This design was run with a modified .lib file in place of the original IHP SG13G2 PDK's. Gate delays, capacitances and power were changed (see the excerpt below), so these are not the results of the original IHP SG13G2. The PDK's .lef, .gds and wire RC files are unchanged.

### src/rtl/serial_add_pkg.sv
// Shared types and constants for the bit-serial add sequencer.
package serial_add_pkg;

    typedef enum logic [1:0] {
        S_IDLE = 2'd0,
        S_RUN  = 2'd1,
        S_DONE = 2'd2
    } sa_state_t;

    localparam int unsigned SA_DEFAULT_WIDTH = 4;

    // Bit-counter width: enough to hold WIDTH-1, never narrower than one bit.
    function automatic int unsigned sa_cnt_width(input int unsigned w);
        return (w > 1) ? $clog2(w) : 1;
    endfunction

endpackage

### src/rtl/fa_cell.sv
// Combinational 1-bit full adder built from two half adders and an OR.
module fa_cell (
    input  logic a,
    input  logic b,
    input  logic cin,
    output logic sum_c,
    output logic carry_c
);

    logic ha0_s;
    logic ha0_c;
    logic ha1_c;

    always_comb begin
        ha0_s   = a ^ b;
        ha0_c   = a & b;
        sum_c   = ha0_s ^ cin;
        ha1_c   = ha0_s & cin;
        carry_c = ha0_c | ha1_c;
    end

endmodule

### src/rtl/serial_add_seq.sv
// Bit-serial add sequencer: accepts an operand pair, adds LSB-first through
// one full-adder cell, and returns {cout,sum} over a valid/ready handshake.
module serial_add_seq
    import serial_add_pkg::*;
#(
    parameter int unsigned WIDTH = SA_DEFAULT_WIDTH
) (
    input  logic             clk,
    input  logic             rst,
    input  logic             in_valid,
    output logic             in_ready,
    input  logic [WIDTH-1:0] a,
    input  logic [WIDTH-1:0] b,
    input  logic             cin,
    output logic             out_valid,
    input  logic             out_ready,
    output logic [WIDTH-1:0] sum,
    output logic             cout,
    output logic             busy
);

    localparam int unsigned            CNT_W    = sa_cnt_width(WIDTH);
    localparam logic [CNT_W-1:0]       LAST_BIT = CNT_W'(WIDTH - 1);

    sa_state_t        state;
    logic [WIDTH-1:0] a_sh;
    logic [WIDTH-1:0] b_sh;
    logic             carry;
    logic [CNT_W-1:0] bitcnt;

    logic             fa_sum_c;
    logic             fa_carry_c;
    logic [WIDTH-1:0] sum_shift_c;
    logic [WIDTH-1:0] a_shift_c;
    logic [WIDTH-1:0] b_shift_c;

    fa_cell u_fa (
        .a       (a_sh[0]),
        .b       (b_sh[0]),
        .cin     (carry),
        .sum_c   (fa_sum_c),
        .carry_c (fa_carry_c)
    );

    // New sum bit enters at the MSB so bit 0 lands at the LSB after WIDTH shifts.
    always_comb begin
        sum_shift_c = (sum >> 1) | (WIDTH'(fa_sum_c) << (WIDTH - 1));
        a_shift_c   = a_sh >> 1;
        b_shift_c   = b_sh >> 1;
    end

    always_ff @(posedge clk or posedge rst) begin
        if (rst) begin
            state     <= S_IDLE;
            a_sh      <= '0;
            b_sh      <= '0;
            carry     <= 1'b0;
            bitcnt    <= '0;
            sum       <= '0;
            cout      <= 1'b0;
            out_valid <= 1'b0;
            busy      <= 1'b0;
            in_ready  <= 1'b1;
        end else begin
            unique case (state)
                S_IDLE: begin
                    if (in_valid) begin
                        a_sh     <= a;
                        b_sh     <= b;
                        carry    <= cin;
                        bitcnt   <= '0;
                        in_ready <= 1'b0;
                        busy     <= 1'b1;
                        state    <= S_RUN;
                    end
                end
                S_RUN: begin
                    sum   <= sum_shift_c;
                    a_sh  <= a_shift_c;
                    b_sh  <= b_shift_c;
                    carry <= fa_carry_c;
                    if (bitcnt == LAST_BIT) begin
                        cout      <= fa_carry_c;
                        out_valid <= 1'b1;
                        state     <= S_DONE;
                    end else begin
                        bitcnt <= bitcnt + CNT_W'(1);
                    end
                end
                S_DONE: begin
                    // Result held until taken; IDLE is entered before any new accept.
                    if (out_ready) begin
                        out_valid <= 1'b0;
                        busy      <= 1'b0;
                        in_ready  <= 1'b1;
                        state     <= S_IDLE;
                    end
                end
                default: begin
                    out_valid <= 1'b0;
                    busy      <= 1'b0;
                    in_ready  <= 1'b1;
                    state     <= S_IDLE;
                end
            endcase
        end
    end

endmodule

### config.mk
export PLATFORM = ihp-sg13g2
export DESIGN_NAME = serial_add_seq
export DESIGN_NICKNAME = d
export VERILOG_FILES = /design/src/rtl/serial_add_pkg.sv /design/src/rtl/fa_cell.sv /design/src/rtl/serial_add_seq.sv
export SDC_FILE = /design/constraint.sdc
export NUM_CORES = 1
export LEC_CHECK = 0
export ABC_CLOCK_PERIOD_IN_PS = 2620
export BUFFER_PORTS_ARGS = -buffer_cell sg13g2_buf_2
export CAP_MARGIN = 5
export CORE_AREA = 18 18 81 84
export DETAILED_ROUTE_END_ITERATION = 6
export DIE_AREA = 0 0 99 102
export GPL_ROUTABILITY_DRIVEN = 0
export LIB_FILES = /design/modified/sg13g2_stdcell_typ_1p20V_25C.lib
export PLACE_DENSITY = 0.7
export REMOVE_ABC_BUFFERS = 1
export SETUP_SLACK_MARGIN = 0.02
export SYNTH_ARGS = -nofsm -noshare
export SYNTH_HDL_FRONTEND = slang
export SYNTH_SLANG_ARGS = --single-unit
### constraint.sdc
create_clock -name clk -period 2.62 [get_ports clk]
set_clock_uncertainty 0.1 [all_clocks]
set_input_delay 0.262 -clock clk [delete_from_list [all_inputs] [get_ports clk]]
set_output_delay 0.262 -clock clk [all_outputs]
set_load 0.01 [all_outputs]
### ihp-sg13g2_excerpts/config.mk
# Excerpt of ihp-sg13g2/config.mk
# The design's config.mk overrides what is set with ?=.
export DONT_USE_CELLS += \
sg13g2_lgcp_1 \
sg13g2_sighold \
sg13g2_slgcp_1 \
sg13g2_dfrbp_2
export CORE_MARGIN ?= 17.5
export PLACE_DENSITY ?= 0.65
export MIN_ROUTING_LAYER    ?= Metal2
export MAX_ROUTING_LAYER    ?= Metal5
### ihp-sg13g2_excerpts/tech.lef
# Excerpt of ihp-sg13g2/lef/sg13g2_tech.lef
LAYER Metal1
  TYPE ROUTING ;
  DIRECTION HORIZONTAL ;
  PITCH 0.42 ;
  WIDTH 0.16 ;
END Metal1
LAYER Metal2
  TYPE ROUTING ;
  DIRECTION VERTICAL ;
  PITCH 0.48 ;
  WIDTH 0.20 ;
END Metal2
LAYER Metal3
  TYPE ROUTING ;
  DIRECTION HORIZONTAL ;
  PITCH 0.42 ;
  WIDTH 0.20 ;
END Metal3
LAYER Metal4
  TYPE ROUTING ;
  DIRECTION VERTICAL ;
  PITCH 0.48 ;
  WIDTH 0.20 ;
END Metal4
LAYER Metal5
  TYPE ROUTING ;
  DIRECTION HORIZONTAL ;
  PITCH 0.42 ;
  WIDTH 0.20 ;
END Metal5
# Excerpt of ihp-sg13g2/lef/sg13g2_stdcell.lef
SITE CoreSite
  CLASS CORE ;
  SIZE 0.48 BY 3.78 ;
END CoreSite
### ihp-sg13g2_excerpts/setRC.tcl
# Excerpt of ihp-sg13g2/setRC.tcl
# Resistance in kohm and capacitance in pF, per um of wire. Final timing uses extracted values instead.
set_layer_rc -layer Metal2 -resistance 2.53519E-03 -capacitance 1.69121E-04
set_layer_rc -layer Metal3 -resistance 1.54329E-03 -capacitance 1.82832E-04
set_layer_rc -layer Metal4 -resistance 6.31424E-04 -capacitance 1.66454E-04
set_layer_rc -layer Metal5 -resistance 6.84051E-04 -capacitance 8.57431E-05
set_wire_rc -signal -resistance 2.07259E-03 -capacitance 1.73072E-04
set_wire_rc -clock -resistance 2.48603E-03 -capacitance 1.44812E-04
### ihp-sg13g2_excerpts/modified/cells.lib
/* modified .lib (not the original values) */
/* An excerpt, not the whole library; the values are the modified ones that the flow read. Cells:
   for some kinds of gate, the type with the most total area after synthesis. It also covers part of
   the worst setup path after layout. Some of that path's arcs have their delay table, with only the
   index points near the path's slews and loads. The other tables are samples, cut to their first
   index points. Other cells, attributes and tables are omitted. */
/* /design/modified/sg13g2_stdcell_typ_1p20V_25C.lib (modified) */
library (sg13g2_stdcell_typ_1p20V_25C) {
  delay_model : table_lookup;
  capacitive_load_unit (1,pf);
  leakage_power_unit : "1pW";
  time_unit : "1ns";
  voltage_unit : "1V";
  input_threshold_pct_fall : 50;
  input_threshold_pct_rise : 50;
  nom_voltage : 1.2;
  output_threshold_pct_fall : 50;
  output_threshold_pct_rise : 50;
  slew_lower_threshold_pct_fall : 20;
  slew_lower_threshold_pct_rise : 20;
  slew_upper_threshold_pct_fall : 80;
  slew_upper_threshold_pct_rise : 80;
  power_lut_template (POWER_7x7ds1) {
    variable_1 : input_transition_time;
    variable_2 : total_output_net_capacitance;
  }
  lu_table_template (TIMING_DELAY_7x7ds1) {
    variable_1 : input_net_transition;
    variable_2 : total_output_net_capacitance;
  }
  power_lut_template (passive_POWER_7x1ds1) {
    variable_1 : input_transition_time;
  }
  cell (sg13g2_a22oi_1) {
    area : 10.8486;
    cell_leakage_power : 313.835;
    pin (Y) {
      direction : "output";
      function : "!((A1*A2)+(B1*B2))";
      max_capacitance : 0.3;
      timing () {
        related_pin : "A1";
        timing_sense : negative_unate;
        timing_type : combinational;
        cell_rise (TIMING_DELAY_7x7ds1) {
          index_1 ("0.0186, 0.0966, 0.174");
          index_2 ("0.001, 0.0234, 0.039");
          values ( \
            "0.0821945, 0.282036, 0.419126", \
            "0.124683, 0.332661, 0.470318", \
            "0.149949, 0.3748, 0.513689" \
          );
        }
      }
      internal_power () {
        related_pin : "B2";
        rise_power (POWER_7x7ds1) {
          index_1 ("0.0186, 0.0966");
          index_2 ("0.001, 0.0234");
          values ( \
            "0.00247893, 0.00271301", \
            "0.00222526, 0.0024964" \
          );
        }
      }
    }
    pin (A1) {
      direction : "input";
      capacitance : 0.00316568;
    }
    pin (A2) {
      direction : "input";
      capacitance : 0.0031576;
    }
    pin (B1) {
      direction : "input";
      capacitance : 0.00309863;
    }
    pin (B2) {
      direction : "input";
      capacitance : 0.0030757;
    }
  }
  cell (sg13g2_and3_1) {
    area : 12.7008;
    cell_leakage_power : 373.988;
    pin (X) {
      direction : "output";
      function : "(A*B*C)";
      max_capacitance : 0.3;
      timing () {
        related_pin : "A";
        timing_sense : positive_unate;
        timing_type : combinational;
        cell_rise (TIMING_DELAY_7x7ds1) {
          index_1 ("0.0186, 0.0966");
          index_2 ("0.001, 0.0234, 0.039");
          values ( \
            "0.0809104, 0.148957, 0.188524", \
            "0.10953, 0.178036, 0.217862" \
          );
        }
      }
    }
    pin (A) {
      direction : "input";
      capacitance : 0.00347394;
    }
    pin (B) {
      direction : "input";
      capacitance : 0.00344474;
    }
    pin (C) {
      direction : "input";
      capacitance : 0.0034558;
    }
  }
  cell (sg13g2_buf_1) {
    area : 7.2576;
    pin (X) {
      direction : "output";
      function : "A";
      max_capacitance : 0.3;
      timing () {
        related_pin : "A";
        timing_sense : positive_unate;
        timing_type : combinational;
        cell_rise (TIMING_DELAY_7x7ds1) {
          index_1 ("0.0966, 0.174");
          index_2 ("0.0234, 0.039");
          values ( \
            "0.210411, 0.271954", \
            "0.240798, 0.302224" \
          );
        }
        cell_fall (TIMING_DELAY_7x7ds1) {
          index_1 ("0.0186, 0.0966");
          index_2 ("0.0234, 0.039, 0.0648, 0.108");
          values ( \
            "0.152126, 0.201311, 0.282237, 0.417566", \
            "0.200412, 0.24969, 0.33068, 0.466026" \
          );
        }
      }
    }
    pin (A) {
      direction : "input";
      capacitance : 0.00251236;
    }
  }
  cell (sg13g2_buf_16) {
    area : 45.36;
    cell_leakage_power : 3241.81;
    pin (X) {
      direction : "output";
      function : "A";
      max_capacitance : 4.8;
    }
    pin (A) {
      direction : "input";
      capacitance : 0.0189254;
    }
  }
  cell (sg13g2_dfrbpq_1) {
    area : 48.9888;
    cell_leakage_power : 1092.5;
    pin (Q) {
      direction : "output";
      function : "IQ";
      max_capacitance : 0.3;
      timing () {
        related_pin : "CLK";
        timing_sense : non_unate;
        timing_type : rising_edge;
        cell_rise (TIMING_DELAY_7x7ds1) {
          index_1 ("0.0966, 0.174");
          index_2 ("0.001, 0.0234");
          values ( \
            "0.288886, 0.386956", \
            "0.327132, 0.425023" \
          );
        }
      }
    }
    pin (CLK) {
      direction : "input";
      capacitance : 0.00387755;
      internal_power () {
        rise_power (passive_POWER_7x1ds1) {
          index_1 ("0.0186, 0.0966");
          values ( \
            "0.0102735, 0.00991427" \
          );
        }
      }
    }
    pin (D) {
      direction : "input";
      capacitance : 0.00198747;
    }
    pin (RESET_B) {
      direction : "input";
      capacitance : 0.00712132;
    }
    ff (IQ,IQN) {
      clear : "RESET_B'";
      clocked_on : "CLK";
      next_state : "D";
    }
  }
  cell (sg13g2_inv_1) {
    area : 5.4432;
    cell_leakage_power : 166.328;
    pin (Y) {
      direction : "output";
      function : "!(A)";
      max_capacitance : 0.3;
      timing () {
        related_pin : "A";
        timing_sense : negative_unate;
        timing_type : combinational;
        cell_rise (TIMING_DELAY_7x7ds1) {
          index_1 ("0.0186, 0.0966");
          index_2 ("0.001, 0.0234, 0.039");
          values ( \
            "0.0180969, 0.0747093, 0.112761", \
            "0.0350534, 0.112094, 0.151661" \
          );
        }
      }
    }
    pin (A) {
      direction : "input";
      capacitance : 0.00367034;
    }
  }
  cell (sg13g2_mux2_1) {
    area : 18.144;
    cell_leakage_power : 374.435;
    pin (X) {
      direction : "output";
      function : "(!S*A0)+(S*A1)";
      max_capacitance : 0.3;
      timing () {
        related_pin : "A0";
        timing_sense : positive_unate;
        timing_type : combinational;
        cell_rise (TIMING_DELAY_7x7ds1) {
          index_1 ("0.0186, 0.0966");
          index_2 ("0.001, 0.0234");
          values ( \
            "0.129086, 0.244473", \
            "0.187112, 0.303043" \
          );
        }
      }
    }
    pin (A0) {
      direction : "input";
      capacitance : 0.00394838;
    }
    pin (A1) {
      direction : "input";
      capacitance : 0.00409615;
    }
    pin (S) {
      direction : "input";
      capacitance : 0.00717144;
    }
  }
  cell (sg13g2_nand2_1) {
    area : 7.2576;
    cell_leakage_power : 116.181;
    pin (Y) {
      direction : "output";
      function : "!(A*B)";
      max_capacitance : 0.3;
    }
    pin (A) {
      direction : "input";
      capacitance : 0.00395372;
    }
    pin (B) {
      direction : "input";
      capacitance : 0.00408002;
    }
  }
  cell (sg13g2_nand2b_1) {
    area : 9.072;
    pin (Y) {
      direction : "output";
      function : "!(!A_N*B)";
      max_capacitance : 0.3;
      timing () {
        related_pin : "A_N";
        timing_sense : positive_unate;
        timing_type : combinational;
        cell_rise (TIMING_DELAY_7x7ds1) {
          index_1 ("0.174, 0.3294");
          index_2 ("0.001, 0.0234");
          values ( \
            "0.12777, 0.207748", \
            "0.163336, 0.246001" \
          );
        }
      }
    }
    pin (A_N) {
      direction : "input";
      capacitance : 0.00307179;
    }
    pin (B) {
      direction : "input";
      capacitance : 0.00414476;
    }
  }
  cell (sg13g2_nand2b_2) {
    area : 14.5152;
    pin (Y) {
      direction : "output";
      function : "!(!A_N*B)";
      max_capacitance : 0.6;
      timing () {
        related_pin : "B";
        timing_sense : negative_unate;
        timing_type : combinational;
        cell_fall (TIMING_DELAY_7x7ds1) {
          index_1 ("0.174, 0.3294");
          index_2 ("0.001, 0.0468");
          values ( \
            "0.0722921, 0.247506", \
            "0.0913382, 0.315242" \
          );
        }
      }
    }
    pin (A_N) {
      direction : "input";
      capacitance : 0.00301356;
    }
    pin (B) {
      direction : "input";
      capacitance : 0.00769345;
    }
  }
  cell (sg13g2_nor2b_1) {
    area : 9.072;
    cell_leakage_power : 346.486;
    pin (Y) {
      direction : "output";
      function : "!(A+!B_N)";
      max_capacitance : 0.3;
    }
    pin (A) {
      direction : "input";
      capacitance : 0.00286501;
    }
    pin (B_N) {
      direction : "input";
      capacitance : 0.00222061;
    }
  }
  cell (sg13g2_nor4_1) {
    area : 10.8864;
    pin (Y) {
      direction : "output";
      function : "!(A+B+C+D)";
      max_capacitance : 0.3;
      timing () {
        related_pin : "A";
        timing_sense : negative_unate;
        timing_type : combinational;
        cell_rise (TIMING_DELAY_7x7ds1) {
          index_1 ("0.0966, 0.174, 0.3294");
          index_2 ("0.001, 0.0234, 0.039");
          values ( \
            "0.234327, 0.678397, 0.983558", \
            "0.2623, 0.71045, 1.01622", \
            "0.300493, 0.767182, 1.07392" \
          );
        }
      }
    }
    pin (A) {
      direction : "input";
      capacitance : 0.00292701;
    }
    pin (B) {
      direction : "input";
      capacitance : 0.00294294;
    }
    pin (C) {
      direction : "input";
      capacitance : 0.00291288;
    }
    pin (D) {
      direction : "input";
      capacitance : 0.00277594;
    }
  }
  cell (sg13g2_o21ai_1) {
    area : 9.072;
    cell_leakage_power : 348.26;
    pin (Y) {
      direction : "output";
      function : "!((A1+A2)*B1)";
      max_capacitance : 0.3;
      timing () {
        related_pin : "A1";
        timing_sense : negative_unate;
        timing_type : combinational;
        cell_rise (TIMING_DELAY_7x7ds1) {
          index_1 ("0.0186, 0.0966, 0.174");
          index_2 ("0.001, 0.0234, 0.039");
          values ( \
            "0.0715204, 0.239281, 0.354153", \
            "0.102023, 0.273954, 0.389129", \
            "0.121856, 0.303629, 0.419225" \
          );
        }
      }
      internal_power () {
        related_pin : "B1";
        rise_power (POWER_7x7ds1) {
          index_1 ("0.0186, 0.0966, 0.174");
          index_2 ("0.001, 0.0234");
          values ( \
            "0.0012946, 0.00168719", \
            "0.00117737, 0.00150676", \
            "0.00129071, 0.00139619" \
          );
        }
      }
    }
    pin (A1) {
      direction : "input";
      capacitance : 0.00438302;
    }
    pin (A2) {
      direction : "input";
      capacitance : 0.00434278;
    }
    pin (B1) {
      direction : "input";
      capacitance : 0.00417252;
    }
  }
  cell (sg13g2_or3_1) {
    area : 12.7008;
    cell_leakage_power : 308.465;
    pin (X) {
      direction : "output";
      function : "(A+B+C)";
      max_capacitance : 0.3;
      timing () {
        related_pin : "A";
        timing_sense : positive_unate;
        timing_type : combinational;
        cell_rise (TIMING_DELAY_7x7ds1) {
          index_1 ("0.0186, 0.0966, 0.174");
          index_2 ("0.001, 0.0234");
          values ( \
            "0.0735943, 0.150705", \
            "0.120204, 0.197764", \
            "0.151892, 0.230697" \
          );
        }
      }
    }
    pin (A) {
      direction : "input";
      capacitance : 0.00290554;
    }
    pin (B) {
      direction : "input";
      capacitance : 0.00283095;
    }
    pin (C) {
      direction : "input";
      capacitance : 0.00269145;
    }
  }
  cell (sg13g2_xnor2_1) {
    area : 14.5152;
    cell_leakage_power : 352.528;
    pin (Y) {
      direction : "output";
      function : "!(A^B)";
      max_capacitance : 0.3;
      timing () {
        related_pin : "A";
        timing_sense : non_unate;
        timing_type : combinational;
        cell_rise (TIMING_DELAY_7x7ds1) {
          index_1 ("0.0186, 0.0966, 0.174");
          index_2 ("0.001, 0.0234");
          values ( \
            "0.0723468, 0.247932", \
            "0.108977, 0.290715", \
            "0.131733, 0.327668" \
          );
        }
      }
    }
    pin (A) {
      direction : "input";
      capacitance : 0.0059591;
    }
    pin (B) {
      direction : "input";
      capacitance : 0.00539361;
    }
  }
}
The following results are with the modified .lib, not the original.
# Yosys cells after proc, flatten, opt, wreduce, memory -nomap -nowiden

Index checks and enable logic that the tools add are counted.

$add $sub $neg: 1
$mul: 0
Div/mod/pow operators: 0
Magnitude comparators: 0
Equal/unequal tests: 7
Shift operators: 0
Multiplexer cells: 21
Bitwise gates (word level): 8
Reductions and logical operators: 8

Operators by type and width:

| cell                                                | count |
|---|---|
| case mux 4 bit (2 select lines)                     | 2 |
| AND reduction 3 bit                                 | 4 |
| two-way mux 2 bit                                   | 5 |
| case mux 1 bit (3 select lines)                     | 3 |
| two-way mux 4 bit                                   | 2 |
| != test 2 bit, second input constant                | 4 |
| two-way mux 1 bit                                   | 6 |
| case mux 2 bit (3 select lines)                     | 1 |
| equality test 2 bit, second input constant          | 2 |
| OR 3 x 4 -> 4 bit                                   | 1 |
| case mux 2 bit (2 select lines)                     | 1 |
| AND reduction 2 bit                                 | 2 |
| adder 2 x 1 -> 2 bit, second input constant         | 1 |
| bitwise AND 1 bit                                   | 2 |
| equality test 2 x 1 -> 1 bit, second input constant | 1 |
| zero test 2 bit                                     | 1 |
| NOT 1 bit                                           | 2 |
| case mux 1 bit (2 select lines)                     | 1 |
| nonzero test 2 bit                                  | 1 |
| bitwise XOR 1 bit                                   | 2 |
| OR 1 bit                                            | 1 |

Register bits after elaboration: 21
Latch bits: 0
RAM bits: 0
Bits in read-only memories: 0
Input port bits: 13
Output and inout port bits: 8
Logic and storage cells: 55
Memories kept: 0

# Depth between registers and ports, before layout

Word-level depth: 4
Gate-level depth with buffers: 5

# Modules after synthesis

A second synthesis with hierarchy kept.

Cell total of the unflattened synthesis: 100
Area total of the unflattened synthesis: 1821.1 µm²

Modules (own cells, without submodules):

| module         | times used | cells each | area each (µm²) | sequential area each (µm²) |
|---|---|---|---|---|
| serial_add_seq | 1          | 95         | 1768.5          | 1028.8 |
| fa_cell        | 1          | 5          | 52.6            | 0.0 |

# Worst setup path before layout

No wires, ideal clock.

Path type: reg-to-reg
From: register state[0]
To: register cout
Data arrival time: 1.047 ns
Data required time: 2.340 ns
Path slack: 1.293 ns
Cell stages (with the launch flop): 6
Period minus slack after synthesis: 1.327 ns
Path through: dfrbpq_1 -> buf_16 -> nand2b_2 -> buf_4 -> nor4_1 -> nand2b_1

Longest elaborated chain between the ends: 2

Ends and longest elaborated chain:

| element                       | line                 | RTL |
|---|---|---|
| start: declaration            | serial_add_seq.sv:25 | `sa_state_t state;` |
| start signal: assignment      | serial_add_seq.sv:54 | `state <= S_IDLE;` |
| start signal: assignment      | serial_add_seq.sv:74 | `state <= S_RUN;` |
| start signal: assignment      | serial_add_seq.sv:85 | `state <= S_DONE;` |
| equality test 2 x 1 -> 1 bit  | serial_add_seq.sv:65 | `unique case (state)` |
| AND reduction 2 bit (no line) | n/a                  |  |
| end signal: assignment        | serial_add_seq.sv:83 | `cout <= fa_carry_c;` |
| end: declaration              | serial_add_seq.sv:18 | `output logic cout,` |

No other way between the ends.
A chain may end at the register's enable or synchronous reset.

# Worst setup path in the final report

Same ends and word-level chain as after synthesis.

# The excerpt's cells in the synthesized netlist

Cells by type:

| cell             | count | area (µm²) |
|---|---|---|
| dfrbpq_1         | 21    | 1028.8 |
| o21ai_1          | 19    | 172.4 |
| a22oi_1          | 7     | 75.9 |
| mux2_1           | 4     | 72.6 |
| nor2b_1          | 6     | 54.4 |
| nand2_1          | 7     | 50.8 |
| buf_16           | 1     | 45.4 |
| inv_1            | 6     | 32.7 |
| xnor2_1          | 2     | 29.0 |
| nand2b_1         | 3     | 27.2 |
| nand2b_2         | 1     | 14.5 |
| and3_1           | 1     | 12.7 |
| or3_1            | 1     | 12.7 |
| nor4_1           | 1     | 10.9 |
| other types (10) | 18    | 179.6 |
| total            | 98    | 1819.6 |

# Worst setup path after layout, arc by arc

Extracted parasitics: loads include the wires, and delays are computed at the effective capacitance, not at the whole load.

Path type: reg-to-reg
Launch clock arrival: 0.3158 ns

Arcs:

| cell     | arc      | edge in and out | input wire delay (ns) | slew at the input (ns) | load (pF) | cell delay (ns) | arrival at the output (ns) |
|---|---|---|---|---|---|---|---|
| dfrbpq_1 | CLK to Q | rise to rise    | 0.0000                | 0.1202                 | 0.0202    | 0.3844          | 0.7002 |
| buf_1    | A to X   | rise to rise    | 0.0001                | 0.1332                 | 0.0374    | 0.2800          | 0.9802 |
| nand2b_2 | B to Y   | rise to fall    | 0.0003                | 0.2230                 | 0.0126    | 0.1264          | 1.1069 |
| buf_1    | A to X   | fall to fall    | 0.0001                | 0.0946                 | 0.0445    | 0.2652          | 1.3722 |
| nor4_1   | A to Y   | fall to rise    | 0.0002                | 0.2008                 | 0.0038    | 0.3264          | 1.6988 |
| nand2b_1 | A_N to Y | rise to rise    | 0.0000                | 0.2288                 | 0.0026    | 0.1462          | 1.8451 |

Data arrival time: 1.8451 ns
Data required time: 2.6651 ns
Path slack: 0.8200 ns

The following results are with the modified .lib, not the original.
==> results.yml <==
status:
  outcome: "finished clean"
drt:
  drt_iter0_markers: 47
  dr_total_vias: 788
  vias_per_cell: 6.06
  totalWireLength_mm: 2.91
  route.detailed.drc: 0
  wire_per_inst_um: 22.3
  dr.pass1.iters: 4
  ant_nets: 0
floorplan:
  dieArea_mm2: 0.0101
  tap_cells: 0
  core_area_mm2: 0.00401
  start_util_pct: 45.4
  die_h_um: 102
  top_level_ports: 21
  std_cell_rows: 17
  die_w_um: 99
clocking:
  cts_resized: 0
  cts.clk_slew.worst_paths_ns: 0.12
  clk_latency_ns: 0.32
  cts_buffers: 5
  cts_sinks: 21
  cts_buffer_depth: 2
  postCtsHoldBufs: 0
  root_buffer: "buf_2"
  htreeDepth: 2
  cts_tree: "built"
  cts_setup_buffers: 0
setup_path:
  endpoint_kind: "flip-flop"
  worstPathMaxFanout: 8
  path_class: "reg2reg"
  worstPathArrival_ns: 1.85
  reg2reg_depth: 5
  cp-start-kind: "flip-flop"
  required_ns: 2.67
logic_synthesis:
  ys_seq_area_share_pct: 56.5
  synth_cell_types: 24
  syn_avg_cell_area_um2: 18.6
  synth.cell_area_mm2: 0.00182
  synthCells: 98
  synth_warnings: 1
  synth_seq_cells: 21
global_routing:
  grt_overflow: 0
  grt_use_total_pct: 4.44
  antenna_found_initial: 0
  grt_max_degree: 9
  grt_pass1_vias: 796
  grt_pass1_wl_mm: 4.76
cells_and_area:
  diodes: 0
  layout_commonest_cell: "buf_2"
  final_cell_mix: "buf_2 (25), dfrbpq_1 (21), o21ai_1 (19)"
  nFillCells: 244
  final_nets: 142
  area_growth_pct: 13.7
  drive_gt1_share_pct: 23.8
sta:
  fmax_ghz: 0.556
  hold_viol: 0
  setup-tns-final_ns: 0
  max_slew_margin_pct: 84.1
  rsz0062_at_grt: "no"
  worst_pin_slew_ns: 0.399
  final.min_clock_period_ns: 1.80
  setup_violations: 0
  slew_viol_final: 0
  drv_fanout: 0
  min_period_over_period_pct: 68.7
run:
  cap_violations: 0
place:
  numPortBuffers: 20
  hpwl_mm: 2.27
min_path:
  holdPathStages: 4
  hp-class: "in2reg"
pwr:
  leakagePower_nw: 277
  cellPowerDensity_mw_per_mm2: 571
  ir_drop_mv: 3.43
  power_mw: 1.18
state kept, by name, indices dropped and copies added (netlist names):
name and flops:
state 2, sum 4, a_sh 4, out_valid 1
cout 1, carry 1, busy 1, in_ready 1
bitcnt 2, b_sh 4
worst paths after layout:
| kind | startpoint | slack [ns] | to |
|---|---|---|---|
| min in group asynchronous | rst | 0.29 | sum[0] |
| max | state[0] | 0.82 | cout |
| min reg2reg | busy | 0.36 | busy |
| max in group asynchronous | rst | 1.58 | carry |
| max reg2reg | state[0] | 0.82 | cout |
| min | a[3] | 0.16 | a_sh[3] |
cells in the mapped netlist:
library cell | number | area share (%)
dfrbpq_1 | 21 | 57
o21ai_1 | 19 | 9.5
a22oi_1 | 7 | 4.2
nand2_1 | 7 | 2.8
inv_1 | 6 | 1.8
nor2b_1 | 6 | 3.0
mux2_1 | 4 | 4.0
a21oi_1 | 3 | 1.5
buf_2 | 3 | 1.5
nand2b_1 | 3 | 1.5
nor2_1 | 3 | 1.2
a21o_1 | 2 | 1.4
nor3_1 | 2 | 1.0
xnor2_1 | 2 | 1.6
and3_1 | 1 | 0.70
buf_16 | 1 | 2.5
buf_4 | 1 | 0.80
nand2b_2 | 1 | 0.80
nand3_1 | 1 | 0.50
nor2_2 | 1 | 0.60
nor3_2 | 1 | 0.90
nor4_1 | 1 | 0.60
or2_1 | 1 | 0.50
or3_1 | 1 | 0.70
critical path: stages, from the launching register on:
cell and delay, ns:
dfrbpq_1 0.38, buf_1 0.28, nand2b_2 0.13, buf_1 0.27, nor4_1 0.33, nand2b_1 0.15
logic make-up after synthesis:
group,Yosys count,share of synthesized area (%)
flip-flops,21,56.5
AO/OA/AOI/OAI,31,16.5
multiplexers,4,3.99
AND/OR/NAND/NOR,29,14.8
buffers and inverters,11,6.58
XOR/XNOR,2,1.60
layout make-up:
| cell class | instances | area [um^2] | share of cell area (%) |
|---|---|---|---|
| clock buffers | 8 | 88.9 | 4.30 |
| inverters | 6 | 32.7 | 1.58 |
| multi-input cells | 66 | 671 | 32.5 |
| flip-flops and latches | 21 | 1030 | 49.7 |
| repair buffers | 29 | 247 | 11.9 |
through the flow:
stage | hold WS, ns | std cells | setup WS [ns] | utilization (%) | instance area (um^2)
after floorplan | 0.296 | 93 | 1.03 | - | 1730
after global placement | 0.313 | 122 | 0.912 | 49.4 | 1980
after detailed placement | 0.319 | 122 | 0.860 | 49.4 | 1980
after CTS | 0.144 | 130 | 0.810 | 51.6 | 2070
after global routing | 0.129 | 130 | 0.648 | 51.6 | 2070
final | 0.156 | 130 | 0.820 | 51.6 | 2070
power breakdown:
part	internal (mW)	switching [mW]
combinational	0.161	0.203
sequential	0.577	0.0752
clock	0.0796	0.0857
total	0.818	0.363
per-layer routing:
layer	vias to the layer above	wire [um]	GRT usage [%]
Metal1	417	-	-
Metal2	361	1470	10.6
Metal3	10	1380	7.43
Metal4	0	53	0
Metal5	-	0	0
Note: power is estimated with default switching activity, not from simulation.
